$ cat src/rtl/i2c_slave_pkg.sv
// Shared state/operation types and sizing helpers for the I2C register-file target.
package i2c_slave_pkg;

    typedef enum logic [3:0] {
        IDLE,
        ADDR,
        ADDR_ACK,
        PTR,
        PTR_ACK,
        WR,
        WR_ACK,
        RD,
        RD_ACK,
        HOLD
    } i2c_slave_state_t;

    typedef enum logic {
        WRITE = 1'b0,
        READ  = 1'b1
    } i2c_op_t;

    localparam int MIN_DEPTH = 2;
    localparam int MAX_DEPTH = 256;

    // Register-pointer width for a given array depth, clamped to the legal range.
    function automatic int ptr_width(input int depth);
        if (depth <= MIN_DEPTH) return 1;
        if (depth >= MAX_DEPTH) return $clog2(MAX_DEPTH);
        return $clog2(depth);
    endfunction

endpackage

$ cat src/rtl/i2c_bus_sync.sv
// Synchronizes raw SCL/SDA into the system clock and emits one-cycle
// SCL edge and START/STOP strobes, with SDA aligned to those strobes.
module i2c_bus_sync #(
    parameter int SYNC_STAGES = 2
) (
    input  logic clk_i,
    input  logic rst_n_i,
    input  logic scl_i,
    input  logic sda_i,
    output logic sda_s_o,
    output logic scl_rise_o,
    output logic scl_fall_o,
    output logic start_o,
    output logic stop_o
);

    logic [SYNC_STAGES-1:0] scl_sync_q, scl_sync_d;
    logic [SYNC_STAGES-1:0] sda_sync_q, sda_sync_d;
    logic scl_prev_q, scl_prev_d;
    logic sda_prev_q, sda_prev_d;
    logic sda_bit_q, sda_bit_d;
    logic scl_rise_q, scl_rise_d;
    logic scl_fall_q, scl_fall_d;
    logic start_q, start_d;
    logic stop_q, stop_d;
    logic scl_s, sda_s;

    assign scl_s = scl_sync_q[SYNC_STAGES-1];
    assign sda_s = sda_sync_q[SYNC_STAGES-1];

    // START/STOP need SCL high on both sides of the SDA transition.
    always_comb begin
        scl_sync_d = {scl_sync_q[SYNC_STAGES-2:0], scl_i};
        sda_sync_d = {sda_sync_q[SYNC_STAGES-2:0], sda_i};
        scl_prev_d = scl_s;
        sda_prev_d = sda_s;
        sda_bit_d  = sda_s;
        scl_rise_d = scl_s & ~scl_prev_q;
        scl_fall_d = ~scl_s & scl_prev_q;
        start_d    = scl_s & scl_prev_q & sda_prev_q & ~sda_s;
        stop_d     = scl_s & scl_prev_q & ~sda_prev_q & sda_s;
    end

    // The idle bus is high, so the chain resets to 1 to avoid phantom events.
    always_ff @(posedge clk_i) begin
        if (!rst_n_i) begin
            scl_sync_q <= '1;
            sda_sync_q <= '1;
            scl_prev_q <= 1'b1;
            sda_prev_q <= 1'b1;
            sda_bit_q  <= 1'b1;
            scl_rise_q <= 1'b0;
            scl_fall_q <= 1'b0;
            start_q    <= 1'b0;
            stop_q     <= 1'b0;
        end else begin
            scl_sync_q <= scl_sync_d;
            sda_sync_q <= sda_sync_d;
            scl_prev_q <= scl_prev_d;
            sda_prev_q <= sda_prev_d;
            sda_bit_q  <= sda_bit_d;
            scl_rise_q <= scl_rise_d;
            scl_fall_q <= scl_fall_d;
            start_q    <= start_d;
            stop_q     <= stop_d;
        end
    end

    assign sda_s_o    = sda_bit_q;
    assign scl_rise_o = scl_rise_q;
    assign scl_fall_o = scl_fall_q;
    assign start_o    = start_q;
    assign stop_o     = stop_q;

endmodule

$ cat src/rtl/i2c_slave_regfile.sv
// I2C target owning a byte-wide register file: pointer write, auto-increment
// write and read, plus a host-side write monitor and backdoor read port.
module i2c_slave_regfile
    import i2c_slave_pkg::*;
#(
    parameter int                    ADDR_WIDTH  = 7,
    parameter int                    DATA_WIDTH  = 8,
    parameter int                    DEPTH       = 16,
    parameter logic [ADDR_WIDTH-1:0] SLAVE_ADDR  = 7'h22,
    parameter int                    SYNC_STAGES = 2
) (
    input  logic                        clk_i,
    input  logic                        rst_n_i,
    input  logic                        scl_i,
    input  logic                        sda_i,
    output logic                        sda_o,
    output logic                        busy_o,
    output logic                        start_o,
    output logic                        stop_o,
    output logic                        wr_strobe_o,
    output logic [ptr_width(DEPTH)-1:0] wr_addr_o,
    output logic [DATA_WIDTH-1:0]       wr_data_o,
    input  logic [ptr_width(DEPTH)-1:0] mem_addr_i,
    output logic [DATA_WIDTH-1:0]       mem_rdata_o
);

    localparam int PTR_W   = ptr_width(DEPTH);
    localparam int SHIFT_W = (ADDR_WIDTH + 1 > DATA_WIDTH) ? ADDR_WIDTH + 1 : DATA_WIDTH;
    localparam int CNT_W   = $clog2(SHIFT_W + 1);

    logic sda_bit, scl_rise, scl_fall, start_det, stop_det;

    i2c_bus_sync #(
        .SYNC_STAGES(SYNC_STAGES)
    ) u_bus_sync (
        .clk_i     (clk_i),
        .rst_n_i   (rst_n_i),
        .scl_i     (scl_i),
        .sda_i     (sda_i),
        .sda_s_o   (sda_bit),
        .scl_rise_o(scl_rise),
        .scl_fall_o(scl_fall),
        .start_o   (start_det),
        .stop_o    (stop_det)
    );

    i2c_slave_state_t state_q, state_d;
    i2c_op_t          op_q, op_d;
    logic [CNT_W-1:0]      bit_cnt_q, bit_cnt_d;
    logic [SHIFT_W-1:0]    shift_q, shift_d, shift_in;
    logic [DATA_WIDTH-1:0] tx_q, tx_d;
    logic [PTR_W-1:0]      ptr_q, ptr_d;
    logic                  sda_q, sda_d;
    logic                  busy_q, busy_d;
    logic                  start_q, start_d;
    logic                  stop_q, stop_d;
    logic                  wr_strobe_q, wr_strobe_d;
    logic [PTR_W-1:0]      wr_addr_q, wr_addr_d;
    logic [DATA_WIDTH-1:0] wr_data_q, wr_data_d;
    logic [DATA_WIDTH-1:0] mem_rdata_q, mem_rdata_d;
    logic [DATA_WIDTH-1:0] mem_q [DEPTH];
    logic [DATA_WIDTH-1:0] mem_d [DEPTH];

    assign shift_in = {shift_q[SHIFT_W-2:0], sda_bit};

    always_comb begin
        state_d     = state_q;
        op_d        = op_q;
        bit_cnt_d   = bit_cnt_q;
        shift_d     = shift_q;
        tx_d        = tx_q;
        ptr_d       = ptr_q;
        sda_d       = sda_q;
        busy_d      = busy_q;
        start_d     = 1'b0;
        stop_d      = 1'b0;
        wr_strobe_d = 1'b0;
        wr_addr_d   = wr_addr_q;
        wr_data_d   = wr_data_q;
        mem_d       = mem_q;
        mem_rdata_d = mem_q[mem_addr_i];

        case (state_q)
            IDLE, HOLD: begin
                sda_d = 1'b1;
            end
            ADDR: begin
                if (scl_rise) begin
                    shift_d   = shift_in;
                    bit_cnt_d = bit_cnt_q + CNT_W'(1);
                    if (bit_cnt_q == CNT_W'(ADDR_WIDTH)) begin
                        bit_cnt_d = '0;
                        if (shift_in[ADDR_WIDTH:1] == SLAVE_ADDR) begin
                            state_d = ADDR_ACK;
                            op_d    = i2c_op_t'(shift_in[0]);
                        end else begin
                            state_d = HOLD;
                        end
                    end
                end
            end
            // First SCL fall starts our ACK low; the second one ends the ACK clock.
            ADDR_ACK, PTR_ACK, WR_ACK: begin
                if (scl_fall) begin
                    if (bit_cnt_q == '0) begin
                        sda_d     = 1'b0;
                        bit_cnt_d = CNT_W'(1);
                    end else begin
                        bit_cnt_d = '0;
                        sda_d     = 1'b1;
                        if (state_q == ADDR_ACK && op_q == READ) begin
                            tx_d    = mem_q[ptr_q];
                            sda_d   = mem_q[ptr_q][DATA_WIDTH-1];
                            state_d = RD;
                        end else if (state_q == ADDR_ACK) begin
                            state_d = PTR;
                        end else begin
                            state_d = WR;
                        end
                    end
                end
            end
            PTR: begin
                if (scl_rise) begin
                    shift_d   = shift_in;
                    bit_cnt_d = bit_cnt_q + CNT_W'(1);
                    if (bit_cnt_q == CNT_W'(DATA_WIDTH - 1)) begin
                        bit_cnt_d = '0;
                        ptr_d     = shift_in[PTR_W-1:0];
                        state_d   = PTR_ACK;
                    end
                end
            end
            WR: begin
                if (scl_rise) begin
                    shift_d   = shift_in;
                    bit_cnt_d = bit_cnt_q + CNT_W'(1);
                    if (bit_cnt_q == CNT_W'(DATA_WIDTH - 1)) begin
                        bit_cnt_d    = '0;
                        mem_d[ptr_q] = shift_in[DATA_WIDTH-1:0];
                        wr_strobe_d  = 1'b1;
                        wr_addr_d    = ptr_q;
                        wr_data_d    = shift_in[DATA_WIDTH-1:0];
                        ptr_d        = ptr_q + PTR_W'(1);
                        state_d      = WR_ACK;
                    end
                end
            end
            RD: begin
                if (scl_rise) begin
                    bit_cnt_d = bit_cnt_q + CNT_W'(1);
                end else if (scl_fall) begin
                    if (bit_cnt_q == CNT_W'(DATA_WIDTH)) begin
                        bit_cnt_d = '0;
                        sda_d     = 1'b1;
                        ptr_d     = ptr_q + PTR_W'(1);
                        state_d   = RD_ACK;
                    end else begin
                        tx_d  = {tx_q[DATA_WIDTH-2:0], 1'b0};
                        sda_d = tx_q[DATA_WIDTH-2];
                    end
                end
            end
            RD_ACK: begin
                if (scl_rise) begin
                    if (sda_bit) begin
                        state_d = HOLD;
                    end else begin
                        bit_cnt_d = CNT_W'(1);
                    end
                end else if (scl_fall && bit_cnt_q == CNT_W'(1)) begin
                    bit_cnt_d = '0;
                    tx_d      = mem_q[ptr_q];
                    sda_d     = mem_q[ptr_q][DATA_WIDTH-1];
                    state_d   = RD;
                end
            end
            default: begin
                state_d = IDLE;
                sda_d   = 1'b1;
            end
        endcase

        // Bus conditions abort whatever byte is in flight.
        if (start_det) begin
            state_d   = ADDR;
            bit_cnt_d = '0;
            sda_d     = 1'b1;
            busy_d    = 1'b1;
            start_d   = 1'b1;
        end
        if (stop_det) begin
            state_d   = IDLE;
            bit_cnt_d = '0;
            sda_d     = 1'b1;
            busy_d    = 1'b0;
            stop_d    = 1'b1;
        end
    end

    always_ff @(posedge clk_i) begin
        if (!rst_n_i) begin
            state_q     <= IDLE;
            op_q        <= WRITE;
            bit_cnt_q   <= '0;
            shift_q     <= '0;
            tx_q        <= '0;
            ptr_q       <= '0;
            sda_q       <= 1'b1;
            busy_q      <= 1'b0;
            start_q     <= 1'b0;
            stop_q      <= 1'b0;
            wr_strobe_q <= 1'b0;
            wr_addr_q   <= '0;
            wr_data_q   <= '0;
            mem_rdata_q <= '0;
            for (int i = 0; i < DEPTH; i++) begin
                mem_q[i] <= '0;
            end
        end else begin
            state_q     <= state_d;
            op_q        <= op_d;
            bit_cnt_q   <= bit_cnt_d;
            shift_q     <= shift_d;
            tx_q        <= tx_d;
            ptr_q       <= ptr_d;
            sda_q       <= sda_d;
            busy_q      <= busy_d;
            start_q     <= start_d;
            stop_q      <= stop_d;
            wr_strobe_q <= wr_strobe_d;
            wr_addr_q   <= wr_addr_d;
            wr_data_q   <= wr_data_d;
            mem_rdata_q <= mem_rdata_d;
            mem_q       <= mem_d;
        end
    end

    assign sda_o       = sda_q;
    assign busy_o      = busy_q;
    assign start_o     = start_q;
    assign stop_o      = stop_q;
    assign wr_strobe_o = wr_strobe_q;
    assign wr_addr_o   = wr_addr_q;
    assign wr_data_o   = wr_data_q;
    assign mem_rdata_o = mem_rdata_q;

endmodule

$ cat config.mk
export PLATFORM = ihp-sg13g2
export DESIGN_NAME = i2c_slave_regfile
export DESIGN_NICKNAME = d
export VERILOG_FILES = /design/src/rtl/i2c_slave_pkg.sv /design/src/rtl/i2c_bus_sync.sv /design/src/rtl/i2c_slave_regfile.sv
export SDC_FILE = /design/constraint.sdc
export NUM_CORES = 1
export LEC_CHECK = 0
export BUFFER_PORTS_ARGS = -buffer_cell sg13g2_buf_1
export CAP_MARGIN = 20
export CORE_MARGIN = 20
export CORE_UTILIZATION = 55
export CTS_BUF_LIST = sg13g2_buf_16
export CTS_CLUSTER_DIAMETER = 60
export DETAILED_ROUTE_END_ITERATION = 8
export GPL_TIMING_DRIVEN = 0
export PLACE_DENSITY = 0.74
export SLEW_MARGIN = 40
export SYNTH_ARGS = -nofsm -noshare
export SYNTH_HDL_FRONTEND = slang
export SYNTH_SLANG_ARGS = --single-unit
$ cat constraint.sdc
create_clock -name clk_i -period 2.8 [get_ports clk_i]
set_input_delay 0.56 -clock clk_i [delete_from_list [all_inputs] [get_ports clk_i]]
set_output_delay 0.56 -clock clk_i [all_outputs]
set_load 0.01 [all_outputs]
==> results of run 1 <==
==> routing by layer <==
metal | part of all wire, % | vias up | GRT usage, %
Metal3 | 42 | 517 | 18.59
Metal2 | 47 | 4240 | 30.10
Metal1 | - | 4361 | -
Metal4 | 10 | 12 | 2.148
Metal5 | 0.20 | - | 0
==> kinds of logic (layout without fill, tap and decap cells) <==
logic type,after synthesis,count (layout),synth area share (%)
flops,190,190,47.46
simple gates,415,415,18.66
mux,151,151,20.99
buf+inv,130,288,5.421
other cells,1,190,0.03700
compound gates,154,154,7.436
==> final timing paths <==
path | start | end | slack (ns)
setup / recovery | ptr_q[0]$_SDFFE_PN0P_ | tx_q[5]$_SDFFE_PN0P_ | 0.42
hold / removal | u_bus_sync.sda_sync_q[1]$_SDFF_PN1_ | u_bus_sync.start_o$_SDFF_PN0_ | 0.25
setup reg to reg | ptr_q[0]$_SDFFE_PN0P_ | tx_q[5]$_SDFFE_PN0P_ | 0.42
hold reg to reg | u_bus_sync.sda_sync_q[1]$_SDFF_PN1_ | u_bus_sync.start_o$_SDFF_PN0_ | 0.25
==> cell type report <==
cell class	count	area, µm²
inverter	21	114.3
buffer	109	948.9
multi-input combinational	720	9235
tie	190	1379
clock buffer	49	2223
fill	1609	10940
sequential	190	9308
timing repair buffer	107	776.6
clock inverter	2	10.89
==> registers in the layout, indices dropped and copies added, names as in the netlist <==
| name | flops |
|---|---|
| bit_cnt_q | 4 |
| busy_o | 1 |
| mem_q | 128 |
| mem_rdata_o | 8 |
| op_q | 1 |
| ptr_q | 4 |
| sda_o | 1 |
| shift_q | 7 |
| start_o | 1 |
| state_q | 4 |
| stop_o | 1 |
| tx_q | 7 |
| u_bus_sync.scl_fall_o | 1 |
| u_bus_sync.scl_prev_q | 1 |
| u_bus_sync.scl_rise_o | 1 |
| u_bus_sync.scl_sync_q | 2 |
| u_bus_sync.sda_prev_q | 1 |
| u_bus_sync.sda_sync_q | 2 |
| u_bus_sync.start_o | 1 |
| u_bus_sync.stop_o | 1 |
| wr_addr_o | 4 |
| wr_data_o | 8 |
| wr_strobe_o | 1 |
==> power by group through the flow <==
| stage | sequential [µW] | clock [µW] | combinational, µW |
|---|---|---|---|
| after global placement | 3710 | 0 | 221 |
| after global routing | 3690 | 3670 | 262 |
| after floorplan | 3710 | 0 | 179 |
| after CTS | 3690 | 3550 | 236 |
| final | 3690 | 3550 | 245 |
| after detailed placement | 3710 | 0 | 235 |
==> worst reg2reg max path, delay by kind of cell (launching register included) <==
kind | cells | stage delay (ns)
buffers and inverters | 5 | 1.30
AO/OA/AOI/OAI | 1 | 0.06
flip-flops | 1 | 0.17
multiplexers | 1 | 0.20
AND/OR/NAND/NOR | 3 | 0.51
==> through the flow <==
| stage | util, % | worst slack, ns | area, µm² |
|---|---|---|---|
| floorplan | - | 1.067 | 20990 |
| global placement | 60.62 | 0.7052 | 21180 |
| detailed placement | 62.28 | 0.5205 | 21760 |
| CTS | 68.68 | 0.5076 | 24000 |
| global route | 68.68 | 0.3508 | 24000 |
| finish | 68.68 | 0.4220 | 24000 |
==> cells in the mapped netlist <==
library cell,instances,area (µm²)
buf_2,20,181.4
nand2_1,127,921.7
dfrbpq_1,190,9308
nor3_2,3,48.99
or2_1,11,99.79
a21o_1,5,63.50
nor4_2,6,130.6
mux2_1,82,1488
or4_1,3,43.55
nand2b_1,74,671.3
nor2_1,30,217.7
or3_1,1,12.70
nand3b_1,4,50.80
a221oi_1,5,72.58
and2_1,82,743.9
nand3_1,31,281.2
nand4_1,13,141.5
a21oi_1,100,907.2
and4_1,2,29.03
buf_4,1,14.52
buf_8,7,165.1
a22oi_1,9,97.64
mux4_1,69,2629
buf_1,81,587.9
and3_1,3,38.10
nor4_1,1,10.89
tiehi,1,7.258
nor3_1,16,145.2
o21ai_1,35,317.5
nor2b_1,8,72.58
inv_1,21,114.3
==> metrics.txt, run 1 <==
status finished with violations; failing checks fanout limit; Root Buffer buf_16; Net Sw Power 1153 µW; worst r2r path cells 10; CTS Buffer Depth 3; Rows 49; Cell Int Power 6324 µW; Layout Cells excl Fill 1388; Avg WL per Cell 34.69 µm; sequential area share after synthesis 47.46%; hpwl dp 37.69 mm; Cell Chain, Critical Path buf_2 -> buf_1 -> buf_1 -> buf_1 -> buf_1 -> mux4_1 -> nand2_1 -> nand4_1 -> nand3_1 -> o21ai_1; vias per cell 6.578; final setup TNS 0 ns; pwr/cell area 311.6 mW/mm²; synth unique cells 31; critical path type reg2reg; Core Box Area 0.03494 mm²; Area growth syn-to-layout 22.34%; final cycle utilization of the critical path 84.93%; Inserted Clock Buffers 49; total grt overflow 0; critical path arrival 2.54 ns; Min-Delay Path Class reg2reg; hold_ws 0.2533 ns; sw frac 15.42%; Yosys reg bits 190; Synth Cell Area 0.01961 mm²; Leak Pwr 0.8340 µW; Max-slew headroom 80.18%; Crit-path slowest cell buf_1; Nets 1396; Post-Syn Instances 1041; Total Power 7477 µW; # hold bufs at CTS 0; post-CTS setup buffers 0; Slew Viols, Final 0; CP delay by family, top buffers and inverters; antenna violations before repair 0; first-pass GRT wire length 70.89 mm; fmax 420.5 MHz; Metal2 WL 22.69 mm; first drt pass iteration count 5; Routed Metal4 length 4.959 mm; Total Routing Usage GR 12.34%; Routed WL 48.14 mm; Via Count 9130; CTS tree done; pin count of the biggest net entering global routing 17; critical path's most frequent cell buf_1; Hold Path Stages 1; Die H 228.8 µm; critical path depth 10; Worst Setup End Kind flip-flop; DRC marker count from the first detailed-route iteration 743; CTS sink cnt 190; Clk pwr share 47.4%; DRC 0; worst-skew pair later-pin latency 0.29 ns; vias in the first global route 8997; pins over their fanout limit 1; clock edge transition at the registers on the reported setup and hold paths 0.02 ns; most frequent cells in the layout dfrbpq_1, tiehi, buf_1; TAP cells 0; GPL Wtd Cong 0.5074; IO Pins 33; post-CTS resize count 0; sequential power share 49.3%; post-placement cell count 1337; number of H-tree levels 5; Comb pwr share 3.3%; WP data required 2.96 ns; Initial Util 56.14%; Least-Margin Pin Slew 0.4971 ns; syn avg cell area 18.84 µm²; Worst Skew 0.004548 ns; Critical path buffers and inverters 5; Fin. Hold Viols 0; IR drop worst, VDD 29370 µV; max cap viols 0; post-route antenna net violation count 0; PortBufs 27; die area 0.05237 mm²; WL Metal3 20.40 mm; Final setup viols 0; Crit path largest cell delay 0.45 ns; Antenna Cells 0; die span in x 228.8 µm; RSZ-0062 raised after global routing no; share of layout cells above drive strength 1 6.196%; min Tclk post-route 2.378 ns; biggest fanout along the worst timing path 8; synth warn 1; crit start category flip-flop
No activity file was read; power rests on OpenSTA's default activity.
==> run 2: changes to the inputs <==
--- a/config.mk
+++ b/config.mk
@@ -13,7 +13,7 @@
 export CTS_CLUSTER_DIAMETER = 60
 export DETAILED_ROUTE_END_ITERATION = 8
 export GPL_TIMING_DRIVEN = 0
-export PLACE_DENSITY = 0.74
+export PLACE_DENSITY = 0.77
 export SLEW_MARGIN = 40
 export SYNTH_ARGS = -nofsm -noshare
 export SYNTH_HDL_FRONTEND = slang
==> constraint.sdc (replaced) <==
create_clock -name clk_i -period 1.9 [get_ports clk_i]
set_input_delay 0.38 -clock clk_i [delete_from_list [all_inputs] [get_ports clk_i]]
set_output_delay 0.38 -clock clk_i [all_outputs]
set_load 0.01 [all_outputs]
==> metrics.txt, run 2 (synthesis gave the netlist of run 1 again) <==
Nets 1413 (+1.2%); Multi-input gate area 0.009239 mm² (about the same); critical path depth 8 (-2); GRT Max-Usage Layer Metal2; Total Power 11040 µW (+48%); register area 0.009308 mm² (unchanged); Hold Path Stages 2 (+1); crit start category flip-flop; Inserted Clock Buffers 49 (unchanged); Via Count 9478 (+3.8%); Max-slew headroom 81.28% (+1.1 points); Crit-path slowest cell buf_1; hold_ws 0.2491 ns (-0.004200 ns); number of H-tree levels 5 (unchanged); Total Routing Usage GR 12.81% (+0.47 points); GPL Wtd Cong 0.5131 (+1.1%); biggest fanout along the worst timing path 8 (unchanged); DRC 0 (unchanged); Crit path largest cell delay 0.41 ns (-0.04 ns); CP delay by family, top buffers and inverters; sw frac 15.55% (+0.13 points); TAP cells 0 (unchanged); critical path type reg2reg; worst r2r path cells 8 (-2); Worst Skew 0.004551 ns (+0.000003220 ns); worst-skew pair later-pin latency 0.29 ns (about the same); fmax 550.1 MHz (+31%); Cell Chain, Critical Path buf_1 -> buf_1 -> buf_1 -> mux4_1 -> nand2_1 -> nand4_1 -> nand3_1 -> o21ai_1; max cap viols 0 (unchanged); share of layout cells above drive strength 1 8.256% (+2.1 points); pin count of the biggest net entering global routing 17 (unchanged); first drt pass iteration count 5 (unchanged); Comb pwr share 3.3% (about the same); hpwl dp 37.93 mm (+0.64%); pwr/cell area 455.6 mW/mm² (+46%); Slew Viols, Final 0 (unchanged); DP Worst Slack -0.3519 ns (-0.8724 ns); Clk pwr share 47.5% (about the same); Metal4 GRT Util 2.410% (+0.26 points); Routed WL 50.02 mm (+3.9%); Die H 228.8 µm (unchanged); critical path's most frequent cell buf_1; first-pass GRT wire length 73.14 mm (+3.2%); most flop-heavy register mem_q; clock edge transition at the registers on the reported setup and hold paths 0.02 ns (about the same); PortBufs 27 (unchanged); Cell Int Power 9320 µW (+47%); Metal3 usage 18.52% (-0.073 points); Leak Pwr 0.8358 µW (+0.21%); Initial Util 56.14% (unchanged); post-route antenna net violation count 0 (unchanged); min Tclk post-route 1.818 ns (-0.5603 ns); status finished with violations; Final setup viols 0 (unchanged); Net Sw Power 1717 µW (+49%); post-route setup slack 0.08229 ns (-0.3397 ns); antenna violations before repair 0 (unchanged); CTS sink cnt 190 (unchanged); Avg WL per Cell 35.60 µm (+2.6%); Rows 49 (unchanged); most frequent cells in the layout dfrbpq_1, tiehi, buf_1; WP data required 2.07 ns (-0.89 ns); Core Box Area 0.03494 mm² (unchanged); pins over their fanout limit 1 (unchanged); final setup TNS 0 ns (unchanged); DRC marker count from the first detailed-route iteration 813 (+9.4%); Area growth syn-to-layout 23.51%; CTS Buffer Depth 3 (unchanged); vias per cell 6.746 (+2.6%); Metal2 Track Usage GR 32.04% (+1.9 points); die span in x 228.8 µm (unchanged); Largest register FFs 128 (unchanged); CTS tree done; die area 0.05237 mm² (unchanged); fill count 1533 (-4.7%); final cycle utilization of the critical path 95.67% (+11 points); sequential power share 49.2% (about the same); critical path arrival 1.99 ns (-0.55 ns); IO Pins 33 (unchanged); Least-Margin Pin Slew 0.4694 ns (-0.02771 ns); Worst Setup End Kind flip-flop; vias in the first global route 9024 (+0.30%); Antenna Cells 0 (unchanged); IR drop worst, VDD 6518 µV (-78%); total grt overflow 0 (unchanged); Min-Delay Path Class in2reg; failing checks fanout limit; Critical path buffers and inverters 3 (-2); Fin. Hold Viols 0 (unchanged); Root Buffer buf_16
-- run 2: changes by cell type in the layout (fill, tap and decap cells not counted) --
cell and change:
nand2_2 +1, buf_2 +19, buf_4 +9, nand2_1 -1, buf_1 -11, inv_1 -1
inv_2 +1
-- run 2: layout make-up --
cell class	count	area share, %
Sequential cell	190	38.42
Multi-Input combinational cell	720	38.14
Clock buffer	49	9.175
Tie cell	190	5.692
Timing Repair Buffer	124	4.067
Buffer	109	3.977
Inverter	21	0.4794
Clock inverter	2	0.04494
-- run 2: power by group through the flow --
stage          registers (µW)  clock network [µW]  logic (µW)
3_5_place_dp             5470                   0         348
5_1_grt                  5430                5410         393
3_3_place_gp             5470                   0         324
6_report                 5430                5240         365
4_1_cts                  5430                5230         349
2_1_floorplan            5470                   0         263
-- run 2: what timing repair did --
action / CTS / global route
hold buffers: 0 / 0
pin swaps: 5 / 8
setup buffers: 7 / 10
resized for setup: 11 / 25
setup endpoints to repair: 114 / 107
-- run 2: final timing paths --
check | slack, ns | startpoint | endpoint
setup / recovery | 0.08 | ptr_q[1]$_SDFFE_PN0P_ | tx_q[6]$_SDFFE_PN0P_
hold / removal | 0.25 | sda_i | u_bus_sync.sda_sync_q[0]$_SDFF_PN1_
setup reg to reg | 0.08 | ptr_q[1]$_SDFFE_PN0P_ | tx_q[6]$_SDFFE_PN0P_
hold reg to reg | 0.26 | u_bus_sync.sda_sync_q[1]$_SDFF_PN1_ | u_bus_sync.start_o$_SDFF_PN0_
-- run 2: per-layer routing --
metal | wire length [µm] | vias to the layer above
Metal5 | 139 | -
Metal1 | - | 4406
Metal3 | 20350 | 637
Metal2 | 23730 | 4419
Metal4 | 5804 | 16
-- run 2: metrics by stage --
step                      util, %  cell area (µm²)  cells
final                       69.33            24220   1405
after global routing        69.33            24220   1405
after CTS                   68.91            24080   1395
after detailed placement    62.28            21760   1337
after global placement      60.62            21180   1257
after floorplan                 -            20990   1230
